===== src/rtl/line_sum_accumulator_pkg.sv =====
// Project-wide image geometry and the width helpers that derive the
// line-sum, accumulator and line-counter widths from it.
package line_sum_accumulator_pkg;

  localparam int DEF_PIXEL_SIZE   = 8;
  localparam int DEF_LINE_SIZE    = 640;
  localparam int DEF_NUM_OF_LINES = 480;

  function automatic int calc_lsw(input int line_size, input int pixel_size);
    return $clog2(line_size) + 2 * pixel_size;
  endfunction

  // Headroom of clog2(lines) bits means a frame of all-max lines cannot overflow.
  function automatic int calc_acw(input int num_lines, input int lsw);
    return $clog2(num_lines) + lsw;
  endfunction

  function automatic int calc_cw(input int num_lines);
    return $clog2(num_lines + 1);
  endfunction

  localparam int DEF_LSW = calc_lsw(DEF_LINE_SIZE, DEF_PIXEL_SIZE);
  localparam int DEF_ACW = calc_acw(DEF_NUM_OF_LINES, DEF_LSW);

endpackage


===== src/rtl/line_sum_accumulator_counter.sv =====
// Free-running 1..N line counter: counts one line per clock, wrapping from
// N back to 1, with flags telling the datapath when a frame starts or ends.
module line_sum_accumulator_counter
  import line_sum_accumulator_pkg::*;
#(
  parameter int N  = DEF_NUM_OF_LINES,
  parameter int CW = calc_cw(N)
) (
  input  logic          i_clk,
  input  logic          i_rst_n,
  output logic [CW-1:0] o_cnt,
  output logic          o_wrap,
  output logic          o_completes
);

  logic [CW-1:0] r_cnt;
  logic [CW-1:0] w_cnt_next;

  // o_wrap: the count already sits at N, so this edge starts a new frame.
  assign o_wrap      = (r_cnt == CW'(N));
  assign w_cnt_next  = o_wrap ? CW'(1) : r_cnt + CW'(1);
  assign o_completes = (w_cnt_next == CW'(N));
  assign o_cnt       = r_cnt;

  always_ff @(posedge i_clk or negedge i_rst_n) begin
    if (!i_rst_n) begin
      r_cnt <= '0;
    end else begin
      r_cnt <= w_cnt_next;
    end
  end

endmodule


===== src/rtl/line_sum_accumulator.sv =====
// Per-frame accumulator of line sums: adds one line per clock, publishes the
// frame total with a one-cycle frame_done after NUM_OF_LINES lines.
module line_sum_accumulator
  import line_sum_accumulator_pkg::*;
#(
  parameter int PIXEL_SIZE   = DEF_PIXEL_SIZE,
  parameter int LINE_SIZE    = DEF_LINE_SIZE,
  parameter int NUM_OF_LINES = DEF_NUM_OF_LINES,
  localparam int LSW = calc_lsw(LINE_SIZE, PIXEL_SIZE),
  localparam int ACW = calc_acw(NUM_OF_LINES, LSW),
  localparam int CW  = calc_cw(NUM_OF_LINES)
) (
  input  logic           CLK,
  input  logic           reset,
  input  logic [LSW-1:0] line_sum,
  output logic [ACW-1:0] Acc_lines_sum,
  output logic [CW-1:0]  line_cnt,
  output logic           frame_done,
  output logic [ACW-1:0] frame_sum
);

  logic [ACW-1:0] r_acc;
  logic           r_done;
  logic [ACW-1:0] r_fsum;

  logic [CW-1:0]  w_cnt;
  logic           w_wrap;
  logic           w_completes;
  logic [ACW-1:0] w_line_ext;
  logic [ACW-1:0] w_acc_next;

  line_sum_accumulator_counter #(
    .N  (NUM_OF_LINES),
    .CW (CW)
  ) u_line_counter (
    .i_clk       (CLK),
    .i_rst_n     (reset),
    .o_cnt       (w_cnt),
    .o_wrap      (w_wrap),
    .o_completes (w_completes)
  );

  assign w_line_ext = ACW'(line_sum);
  // On the wrap edge the incoming line is the first line of the next frame.
  assign w_acc_next = w_wrap ? w_line_ext : r_acc + w_line_ext;

  always_ff @(posedge CLK or negedge reset) begin
    if (!reset) begin
      r_acc  <= '0;
      r_done <= 1'b0;
      r_fsum <= '0;
    end else begin
      r_acc  <= w_acc_next;
      r_done <= w_completes;
      if (w_completes) begin
        r_fsum <= w_acc_next;
      end
    end
  end

  assign Acc_lines_sum = r_acc;
  assign line_cnt      = w_cnt;
  assign frame_done    = r_done;
  assign frame_sum     = r_fsum;

endmodule


===== config.mk =====
export PLATFORM = asap7
export DESIGN_NAME = line_sum_accumulator
export DESIGN_NICKNAME = d
export VERILOG_FILES = /design/src/rtl/line_sum_accumulator_pkg.sv /design/src/rtl/line_sum_accumulator_counter.sv /design/src/rtl/line_sum_accumulator.sv
export SDC_FILE = /design/constraint.sdc
export NUM_CORES = 1
export LEC_CHECK = 0
export ABC_AREA = 1
export BUFFER_PORTS_ARGS = -buffer_cell BUFx2_ASAP7_75t_R
export CORE_MARGIN = 1
export CORE_UTILIZATION = 41
export CORNER = WC
export CTS_CLUSTER_DIAMETER = 15
export DETAILED_ROUTE_END_ITERATION = 10
export GPL_ROUTABILITY_DRIVEN = 0
export PLACE_DENSITY_LB_ADDON = 0.12
export SYNTH_ARGS = -nofsm -noshare
export SYNTH_HDL_FRONTEND = slang
export SYNTH_SLANG_ARGS = --single-unit

===== constraint.sdc =====
# times in ps, capacitances in fF
create_clock -name CLK -period 589 [get_ports CLK]
set_input_delay 29.45 -clock CLK [delete_from_list [all_inputs] [get_ports CLK]]
set_output_delay 29.45 -clock CLK [all_outputs]
set_load 3 [all_outputs]

==> results of run 1 <==
cell usage in the layout (no fill, tap or decap), types with 11 or more instances in the layout:
cell	Yosys	layout
TIEHIx1	1	80
DFFASRHQNx1	80	80
XNOR2x2	16	16
OA21x2	11	11
AOI21x1	100	100
NAND2x1	83	83
OAI21x1	57	57
BUFx2	2	138
XOR2x2	37	37
AND2x2	17	17
NOR2x1	112	112
INVx1	152	152
AO21x1	16	16
INVx2	33	33
AND3x1	22	22
layout make-up:
| class | count | area share, % |
|---|---|---|
| Sequential cell | 80 | 26.3 |
| Timing Repair Buffer | 141 | 9.10 |
| Tap cell | 114 | 2.88 |
| Multi-Input combinational cell | 525 | 49.7 |
| Inverter | 186 | 7.49 |
| Tie cell | 80 | 3.03 |
| Clock buffer | 13 | 1.28 |
| Clock inverter | 3 | 0.240 |
per-stage QoR:
step                      instance area [sq um]  hold slack [ps]  setup slack (ps)
after floorplan                             102             1.20              82.5
after global placement                      112             71.0              50.1
after detailed placement                    112             70.7              46.7
after CTS                                   115            0.603              40.2
after global routing                        115             2.40              12.7
final                                       115             8.23              42.9
state kept, by name (all words and copies together) (netlist names):
| register | cells |
|---|---|
| Acc_lines_sum | 35 |
| frame_sum | 35 |
| u_line_counter.o_cnt | 9 |
| frame_done | 1 |
cell families after synthesis:
logic type,after synthesis,synth area share (%)
other,1,0.0444
xor gates and xnor gates,62,10.2
buffers and inverters,203,10.8
DFF,80,30.8
adders and majority gates,2,0.341
AOI/OAI and AO/OA,200,23.1
and+or+nand+nor,261,24.7
path summary, 6_finish.rpt:
path                            cells after the start  slack [ps]                       to               startpoint
worst max-delay path                               12          43            frame_sum[20]         Acc_lines_sum[0]
worst min-delay path                                4           8         Acc_lines_sum[9]              line_sum[9]
worst max register to register                     12          43            frame_sum[20]         Acc_lines_sum[0]
worst min register to register                      0          87  u_line_counter.o_cnt[0]  u_line_counter.o_cnt[0]
max in group asynchronous                           4         519        Acc_lines_sum[28]                    reset
min in group asynchronous                           4           8         Acc_lines_sum[0]                    reset
where the power goes:
| group | leakage, nW | internal (mW) | switching (mW) |
|---|---|---|---|
| registers | 205 | 0.156 | 0.0386 |
| clock network | 29.8 | 0.0375 | 0.0457 |
| logic | 951 | 0.254 | 0.368 |
repair_timing:
| action | in CTS | in global routing |
|---|---|---|
| hold buffers | 24 | 1 |
| setup buffers | 0 | 0 |
| endpoints found under the hold margin | 68 | 1 |
per-layer routing:
| layer | GRT usage (%) | part of all wire [%] | up-vias | routed length, microns |
|---|---|---|---|---|
| M1 | - | - | 2800 | - |
| M2 | 20.8 | 43 | 3829 | 883 |
| M3 | 16.3 | 47 | 278 | 966 |
| M4 | 2.43 | 7.3 | 73 | 151 |
| M5 | 2.17 | 3.2 | 0 | 67 |
| M6 | 0 | 0 | 0 | 0 |
| M7 | 0 | 0 | - | 0 |
worst register-to-register path: stages, from the launching register on:
cell         delay (ps)
DFFASRHQNx1         102
INVx2                23
NAND2x1              26
INVx1                23
FAx1                 50
NOR2x1               51
AOI21x1              37
OAI21x1              38
AOI21x1              44
OAI21x1              26
XOR2x2               53
AOI21x1              18
AOI21x1              24
==> flow_summary_export.csv, run 1 <==
group,metric,value,unit
status,outcome,"completed",
clock_tree,cts.sinks,80,
synthesis,ys.flop_type,"DFFASRHQNx1",
timing,slew_headroom,48.2,%
routing,drc,0,
placed_design,place_inst,1101,
final_layout,layout.nets,1052,
clock_tree,cts.clk_slew.worst_paths,40,ps
final_layout,final_cells,1142,
power,leakage,1190,nW
global_route,grt_max_degree,42,
final_layout,utilization,48.6,%
clock_tree,root_buffer,"BUFx4",
final_layout,fill_cells,1428,
synthesis,netlist_top_cells_area,"DFFASRHQNx1 (31%), AOI21x1 (12%), NOR2x1 (10%)",
global_route,grt_pass1_vias,6654,
floorplan,fp-row-count,57,
critical_path,cp_slowest_stage_delay,102,ps
synthesis,syn-cell-area,98.4,sq um
timing,finalClockSkew,7.52,ps
timing,rsz0062_at_grt,"false",
floorplan,fp.dieH,17.5,microns
critical_path,slowest_stage,"DFFASRHQNx1",
clock_tree,cts_tree,"built",
final_layout,area_delta_synth_final,17.3,%
final_layout,seq_area,30.3,sq um
synthesis,synth-seq-area-share,30.8,%
critical_path,crit_buf_inv,2,
floorplan,dieArea,306,sq um
global_route,gr-total-overflow,0,
timing,setup_viol,0,
floorplan,die_w,17.5,microns
synthesis,ys_types,38,
floorplan,initial_core_util,41.4,%
critical_path,cp_common_cell,"AOI21x1",
clock_tree,clkLatencyLatePin,96,ps
final_layout,multi_input_area,57.4,sq um
synthesis,synth_seq_cells,80,
synthesis,synth_cells,809,
power,power_density,7800,mW/mm^2
critical_path,endpoint_kind,"register",
critical_path,critPathLaunchType,"register",
timing,fin_crit_sh,92.7,%
run,cap_violations,0,
clock_tree,cts_buffers,9,
global_route,grt_use_total,8.51,%
critical_path,cp_max_fo,4,
critical_path,crit_arrival,611,ps
floorplan,core-area,238,sq um
clock_tree,htreeDepth,3,
routing,avgRoutedWirePerCell,1.81,microns
synthesis,synthTopCellsByCount,"INVx1 (152), NOR2x1 (112), AOI21x1 (100)",
timing,fmax,1830,MHz
timing,drv_slew,0,
hold_path,hold_class,"input pin to register",
timing,fin_crit,546,ps
synthesis,post-synth-top-area-fraction,30.8,%
power,vdd_drop_max,2.53,mV
critical_path,worstPathCellList,"INVx2, NAND2x1, INVx1, FAx1, NOR2x1, AOI21x1, OAI21x1, AOI21x1, OAI21x1, XOR2x2, AOI21x1, AOI21x1",
routing,drtPass1Iterations,3,
timing,fin_tns_setup,0,ps
timing,hold_viol,0,
synthesis,yosys.cell_count.top_type,"INVx1",
final_layout,antennaDiodeCount,0,
final_layout,final_layout_size_suffix_gt1_share,29.6,%
placed_design,numPortBuffers,107,
timing,tightest_slew,166,ps
routing,totalWireLength,2.07,mm
synthesis,ys_warn_count,1,
critical_path,crit_type,"register to register",
power,total_power,0.900,mW
critical_path,worst-endpoint-required,654,ps
clock_tree,clockBufferDepth,2,
placed_design,dpl.hpwl,1.70,mm
routing,via_count,6980,
global_route,grt_pass1_wl,3.29,mm
routing,drt_iter0_drc,85,
routing,final_antenna_net_count,0,
synthesis,avgSynthCellArea,0.122,sq um
synthesis,yosysTopAreaCell,"DFFASRHQNx1",
critical_path,path_delay_family,"compound AO/OA/AOI/OAI gates",
floorplan,num_io_pins,108,
synthesis,ys_async_sr_fraction,100,%
routing,vias_per_cell,6.11,
(Power assumes the default switching activity.)
==> run 2, diff against run 1 <==
Clock period 589 ps to 480 ps, I/O delays scaled along.
==> run 2 against run 1 <==
  * The run now ends with setup timing unresolved
  * Combinational power is 46% higher
  * Register-to-register slack got worse by 69 ps
  * Highest routed layer unchanged
  * First-iteration DRC count decreased by 16%
  * Utilization is 4.6 points higher
  * Global-route usage is 0.36 points higher
  * Via count rose by 8.2%
  * Critical path type unchanged
  * Clock skew increased by 1.3 ps
  * Critical path depth down 1
  * Worst setup slack lost 69 ps
  * Fmax is 8.0% higher
==> flow_summary_export.csv, run 2 (synthesized netlist as in run 1, its figures left out) <==
group,metric,value,unit
floorplan,num_io_pins,108,
final_layout,layout_commonest_cell,"BUFx2",
clock_tree,clockBufferDepth,2,
clock_tree,clkLatencyLatePin,97,ps
critical_path,cp_max_fo,3,
timing,drv_slew,0,
routing,final_antenna_net_count,0,
global_route,grt_pass1_vias,7040,
timing,fin_tns_setup,-412,ps
critical_path,crit_buf_inv,1,
timing,postLayoutSetupSlackWorst,-25.6,ps
global_route,grt_pass1_wl,3.44,mm
power,leakage,1410,nW
routing,via_count,7551,
run,cap_violations,0,
clock_tree,cts_tree,"built",
hold_path,hold_class,"input pin to register",
routing,avgRoutedWirePerCell,1.72,microns
floorplan,core-area,238,sq um
power,vdd_drop_max,3.04,mV
final_layout,layout_common_cells,"BUFx2 (223), INVx1 (147), NOR2x1 (108)",
critical_path,endpoint_kind,"register",
critical_path,crit_type,"register to register",
clock_tree,cts.clk_slew.worst_paths,40,ps
final_layout,utilization,53.1,%
hold_path,holdPathEnd,"Acc_lines_sum[13]",
timing,fmax,1980,MHz
routing,totalWireLength,2.17,mm
status,outcome,"finished, violations left",
global_route,gr-total-overflow,0,
hold_path,hold_depth,4,
timing,fin_crit_sh,105,%
clock_tree,cts.sinks,80,
routing,drt_iter0_drc,71,
critical_path,reg2reg_to,"frame_sum[26]",
final_layout,final_layout_size_suffix_gt1_share,38.4,%
critical_path,critPathLaunchType,"register",
floorplan,dieArea,306,sq um
critical_path,path_delay_family,"simple AND/OR/NAND/NOR gates",
timing,tightest_slew,127,ps
floorplan,fp-row-count,57,
floorplan,initial_core_util,41.4,%
timing,finalClockSkew,8.78,ps
critical_path,worstReg2RegStart,"Acc_lines_sum[15]",
routing,vias_per_cell,5.99,
final_layout,area_delta_synth_final,28.3,%
clock_tree,htreeDepth,3,
critical_path,slowest_stage,"DFFASRHQNx1",
critical_path,cp_common_cell,"NOR2x1",
timing,setup_viol,37,
final_layout,fill_cells,1470,
clock_tree,root_buffer,"BUFx4",
final_layout,antennaDiodeCount,0,
clock_tree,cts_buffers,9,
floorplan,die_w,17.5,microns
hold_path,hold_path_startpoint,"line_sum[13]",
routing,drtPass1Iterations,3,
routing,drt-m2-wl,924,microns
global_route,grt_max_degree,44,
placed_design,numPortBuffers,107,
placed_design,place_ws,-19.5,ps
critical_path,crit_arrival,573,ps
placed_design,dpl.hpwl,1.76,mm
timing,rsz0062_at_grt,"true",
final_layout,layout.nets,1171,
timing,fin_crit,506,ps
routing,m3_length,1.02,mm
timing,hold_viol,0,
power,power_density,9790,mW/mm^2
routing,drc,0,
timing,slew_headroom,60.2,%
floorplan,fp.dieH,17.5,microns
status,violations,"setup timing",
routing,wl_m4,156,microns
global_route,grt_use_total,8.87,%
critical_path,reg2regPathDepth,11,
critical_path,worst-endpoint-required,547,ps
critical_path,worstPathCellList,"XOR2x2, NOR2x1, INVx1, NOR2x1, NAND2x1, NOR2x1, OAI21x1, AOI21x1, NOR2x1, NAND2x1, AOI21x1",
critical_path,cp_slowest_stage_delay,120,ps
critical_path,rrSetupSlack,-26,ps
==> run 2: layout make-up <==
class,instances,area (sq um),area share (%)
clock buffer,11,1.20,0.947
clock inverter,5,0.481,0.381
inverter,186,8.75,6.93
multi-input combinational,525,58.2,46.1
sequential,80,30.3,24.0
tap,114,3.32,2.63
tie,80,3.50,2.77
timing repair buffer,260,20.5,16.2
==> run 2: how the worst max path moves through the flow <==
stage | end | slack, ps | cells past startpoint | from
3_5_place_dp | frame_sum[14] | -19 | 12 | Acc_lines_sum[0]
4_1_cts | frame_sum[14] | -28 | 12 | Acc_lines_sum[0]
6_report | frame_sum[26] | -26 | 11 | Acc_lines_sum[15]
2_1_floorplan | frame_sum[20] | -22 | 12 | Acc_lines_sum[0]
5_1_grt | frame_sum[27] | -48 | 12 | Acc_lines_sum[0]
3_3_place_gp | frame_sum[14] | -20 | 12 | Acc_lines_sum[0]
==> run 2: metal layers <==
metal | vias to the layer above | share of wire (%) | GRT usage, %
M7 | - | 0 | 0
M6 | 0 | 0 | 0
M5 | 0 | 3.5 | 2.52
M4 | 72 | 7.2 | 1.96
M3 | 330 | 47 | 17.3
M2 | 4112 | 43 | 21.6
M1 | 3037 | - | -
==> run 2: worst register-to-register path: stages (launching register included) <==
cell and delay [ps]:
DFFASRHQNx1 120, XOR2x2 73, NOR2x1 36, INVx1 26, NOR2x1 29, NAND2x1 35, NOR2x1 27, OAI21x1 26
AOI21x1 37, NOR2x1 26, NAND2x1 21, AOI21x1 21
==> run 2: report_power, final <==
part | internal, mW | switching (mW)
Clock | 0.0398 | 0.0609
Sequential | 0.191 | 0.0381
Combinational | 0.408 | 0.497
Total | 0.639 | 0.596
==> run 2: what timing repair did <==
action,in CTS,in global routing
hold endpoints to repair,91,0
setup buffers,9,7
pin swaps,25,25
setup endpoints to repair,50,57
hold buffers,29,0
==> run 2: metrics by stage <==
step           instances  total power [mW]  hold WS, ps  instance area, sq um
2_1_floorplan        888             0.890        -4.25                   102
3_3_place_gp        1202              1.10         73.3                   120
3_5_place_dp        1202              1.10         72.4                   120
4_1_cts             1256              1.23        0.787                   125
5_1_grt             1261              1.29        0.792                   126
6_report            1261              1.24         2.97                   126
==> run 3, diff against run 2 <==
Settings changed: ABC_AREA 1 to unset, CORE_UTILIZATION 41 to 53, SETUP_SLACK_MARGIN set to 40.0.
==> run 3 against run 2 <==
  * The flow still finishes with violations (setup timing)
  * Global-route usage rose by 2.9 points
  * Critical path depth is 1 higher
  * First-iteration DRC count rose by 48%
  * Worst setup slack got worse by 130 ps
  * Wire length fell by 0.18%
  * Largest power group unchanged
==> flow_summary_export.csv, run 3 <==
group,metric,value,unit
critical_path,critPathLaunchType,"register",
clock_tree,cts_buffers,9,
hold_path,hold_path_startpoint,"line_sum[19]",
critical_path,cp_max_fo,4,
synthesis,ys_warn_count,1,
final_layout,seq_area,30.3,sq um
placed_design,place_ws,-141,ps
power,leakage,1440,nW
timing,fin_crit_sh,132,%
critical_path,rrSetupSlack,-154,ps
synthesis,ys.flop_type,"DFFASRHQNx1",
critical_path,reg2reg_to,"frame_sum[24]",
synthesis,yosys.area_share.simple,22.3,%
synthesis,netlist_top_cells_area,"DFFASRHQNx1 (35%), XNOR2x2 (13%), AND2x2 (6.9%)",
timing,slew_headroom,54.8,%
routing,vias_per_cell,6.43,
critical_path,crit_type,"register to register",
hold_path,hold_depth,4,
routing,totalWireLength,2.17,mm
synthesis,avgSynthCellArea,0.135,sq um
critical_path,worst-endpoint-required,551,ps
routing,final_antenna_net_count,0,
critical_path,worstReg2RegStart,"Acc_lines_sum[0]",
timing,hold_ws,5.55,ps
status,outcome,"finished, violations left",
power,vdd_drop_max,3.47,mV
timing,drv_slew,0,
final_layout,area_delta_synth_final,39.5,%
global_route,grt_pass1_wl,3.39,mm
synthesis,post-synth-top-area-fraction,34.5,%
placed_design,dpl.hpwl,1.65,mm
clock_tree,htreeDepth,3,
final_layout,multi_input_area,52.3,sq um
timing,fin_crit,634,ps
synthesis,synthTopCellsByCount,"INVx1 (95), DFFASRHQNx1 (80), AND2x2 (69), XNOR2x2 (69), NAND2x1 (66)",
floorplan,die_w,14.9,microns
floorplan,initial_core_util,54.1,%
synthesis,yosysTopAreaCell,"DFFASRHQNx1",
final_layout,antennaDiodeCount,0,
critical_path,reg2regPathDepth,12,
clock_tree,cts.sinks,80,
global_route,grt_max_degree,55,
power,total_power,1.19,mW
global_route,gr-total-overflow,0,
synthesis,synth_xor_area_share,14.5,%
timing,hold_viol,0,
timing,postLayoutSetupSlackWorst,-154,ps
routing,via_count,7433,
clock_tree,root_buffer,"BUFx4",
critical_path,endpoint_kind,"register",
floorplan,core-area,162,sq um
routing,drt_iter0_drc,105,
final_layout,layout.nets,1086,
routing,drtPass1Iterations,4,
power,power_density,9720,mW/mm^2
timing,fin_tns_setup,-5346,ps
timing,rsz0062_at_grt,"true",
synthesis,synth_comb_area_leader,"simple AND/OR/NAND/NOR gates",
timing,finalClockSkew,7.83,ps
final_layout,fill_cells,851,
critical_path,crit_arrival,705,ps
final_layout,layout_commonest_cell,"BUFx2",
routing,avgRoutedWirePerCell,1.87,microns
floorplan,dieArea,221,sq um
clock_tree,clockBufferDepth,2,
synthesis,syn-cell-area,87.8,sq um
run,cap_violations,0,
global_route,grt_use_total,11.8,%
synthesis,synth_compound_area_share,18.4,%
synthesis,yosys.cell_count.top_type,"INVx1",
clock_tree,cts.clk_slew.worst_paths,45,ps
clock_tree,cts_tree,"built",
synthesis,ys_async_sr_fraction,100,%
final_layout,layout_common_cells,"BUFx2 (278), INVx1 (87), DFFASRHQNx1 (80), TIEHIx1 (80), XNOR2x2 (69)",
floorplan,fp-row-count,47,
synthesis,ys_types,40,
hold_path,holdPathEnd,"Acc_lines_sum[19]",
synthesis,synth_seq_cells,80,
timing,setup_viol,61,
placed_design,numPortBuffers,107,
floorplan,fp.dieH,14.9,microns
routing,drc,0,
timing,tightest_slew,145,ps
synthesis,synth_cells,649,
floorplan,num_io_pins,108,
hold_path,hold_class,"input pin to register",
synthesis,synth_fa_ha_area_share,3.52,%
timing,fmax,1580,MHz
synthesis,synth-seq-area-share,34.5,%
global_route,grt_pass1_vias,7069,
final_layout,final_layout_size_suffix_gt1_share,57.3,%
clock_tree,clkLatencyLatePin,98,ps
status,violations,"setup timing",
-- run 3: cell types whose count changed in the layout (fill, tap and decap cells not counted), sizes merged, moves of 50 or more --
cell,change
OAI21,-50
BUF,+74
INV,-84
NOR2,-110
AOI21,-91
XNOR2,+51
-- run 3: kinds of logic after synthesis --
logic type / after synthesis
XOR/XNOR: 79
adder cells (fa/ha/maj): 23
AO/OA/AOI/OAI: 135
AND/OR/NAND/NOR: 212
other: 1
flip-flops: 80
buffers and inverters: 119
-- run 3: per-layer routing --
metal | GRT usage, % | wire length, microns
M2 | 25.5 | 759
M3 | 25.8 | 1150
M4 | 2.34 | 195
M5 | 3.39 | 67
M6 | 0 | 0
M7 | 0 | 0
-- run 3: area by class of cell --
class	count	area share (%)
Timing Repair Buffer	336	22.1
Tie cell	80	2.86
Inverter	101	3.80
Clock inverter	7	0.762
Clock buffer	9	0.750
Tap cell	94	2.24
Sequential cell	80	24.8
Multi-Input combinational cell	449	42.7
-- run 3: worst max-delay path by stage --
stage,startpoint,endpoint,slack [ps],depth (start not counted)
3_5_place_dp,Acc_lines_sum[0],frame_sum[26],-141,13
3_3_place_gp,Acc_lines_sum[0],frame_sum[24],-131,12
5_1_grt,Acc_lines_sum[0],frame_sum[26],-172,13
2_1_floorplan,Acc_lines_sum[0],frame_sum[24],-201,12
6_report,Acc_lines_sum[0],frame_sum[24],-154,12
4_1_cts,Acc_lines_sum[0],frame_sum[24],-149,12
-- run 3: timing repair --
action / in CTS / in global routing
pin swaps: 30 / 23
endpoints found under the hold margin: 71 / 0
setup endpoints to repair: 66 / 69
cloned: 2 / 1
setup buffers: 22 / 6
hold buffers: 21 / 0
-- run 3: where the power goes --
group          switching (mW)  internal (mW)  total [mW]
sequential             0.0326          0.176       0.209
combinational           0.387          0.495       0.883
clock                  0.0646         0.0346      0.0993
-- run 3: critical path: stages, from the launching register on --
cell and delay [ps]:
DFFASRHQNx1 100, INVx2 19, AND2x4 30, FAx1 53
INVx1 24, AO221x1 51, AO32x1 50, AO221x1 50
AO221x1 52, AO21x1 45, AO21x2 50, XOR2x2 52
AO21x1 27
-- run 3: per-stage QoR --
step | instance area, sq um | util [%] | instances
after floorplan | 91.8 | - | 728
after global placement | 115 | 70.7 | 1088
after detailed placement | 115 | 70.7 | 1088
after CTS | 121 | 74.5 | 1149
after global routing | 122 | 75.4 | 1156
final | 122 | 75.4 | 1156
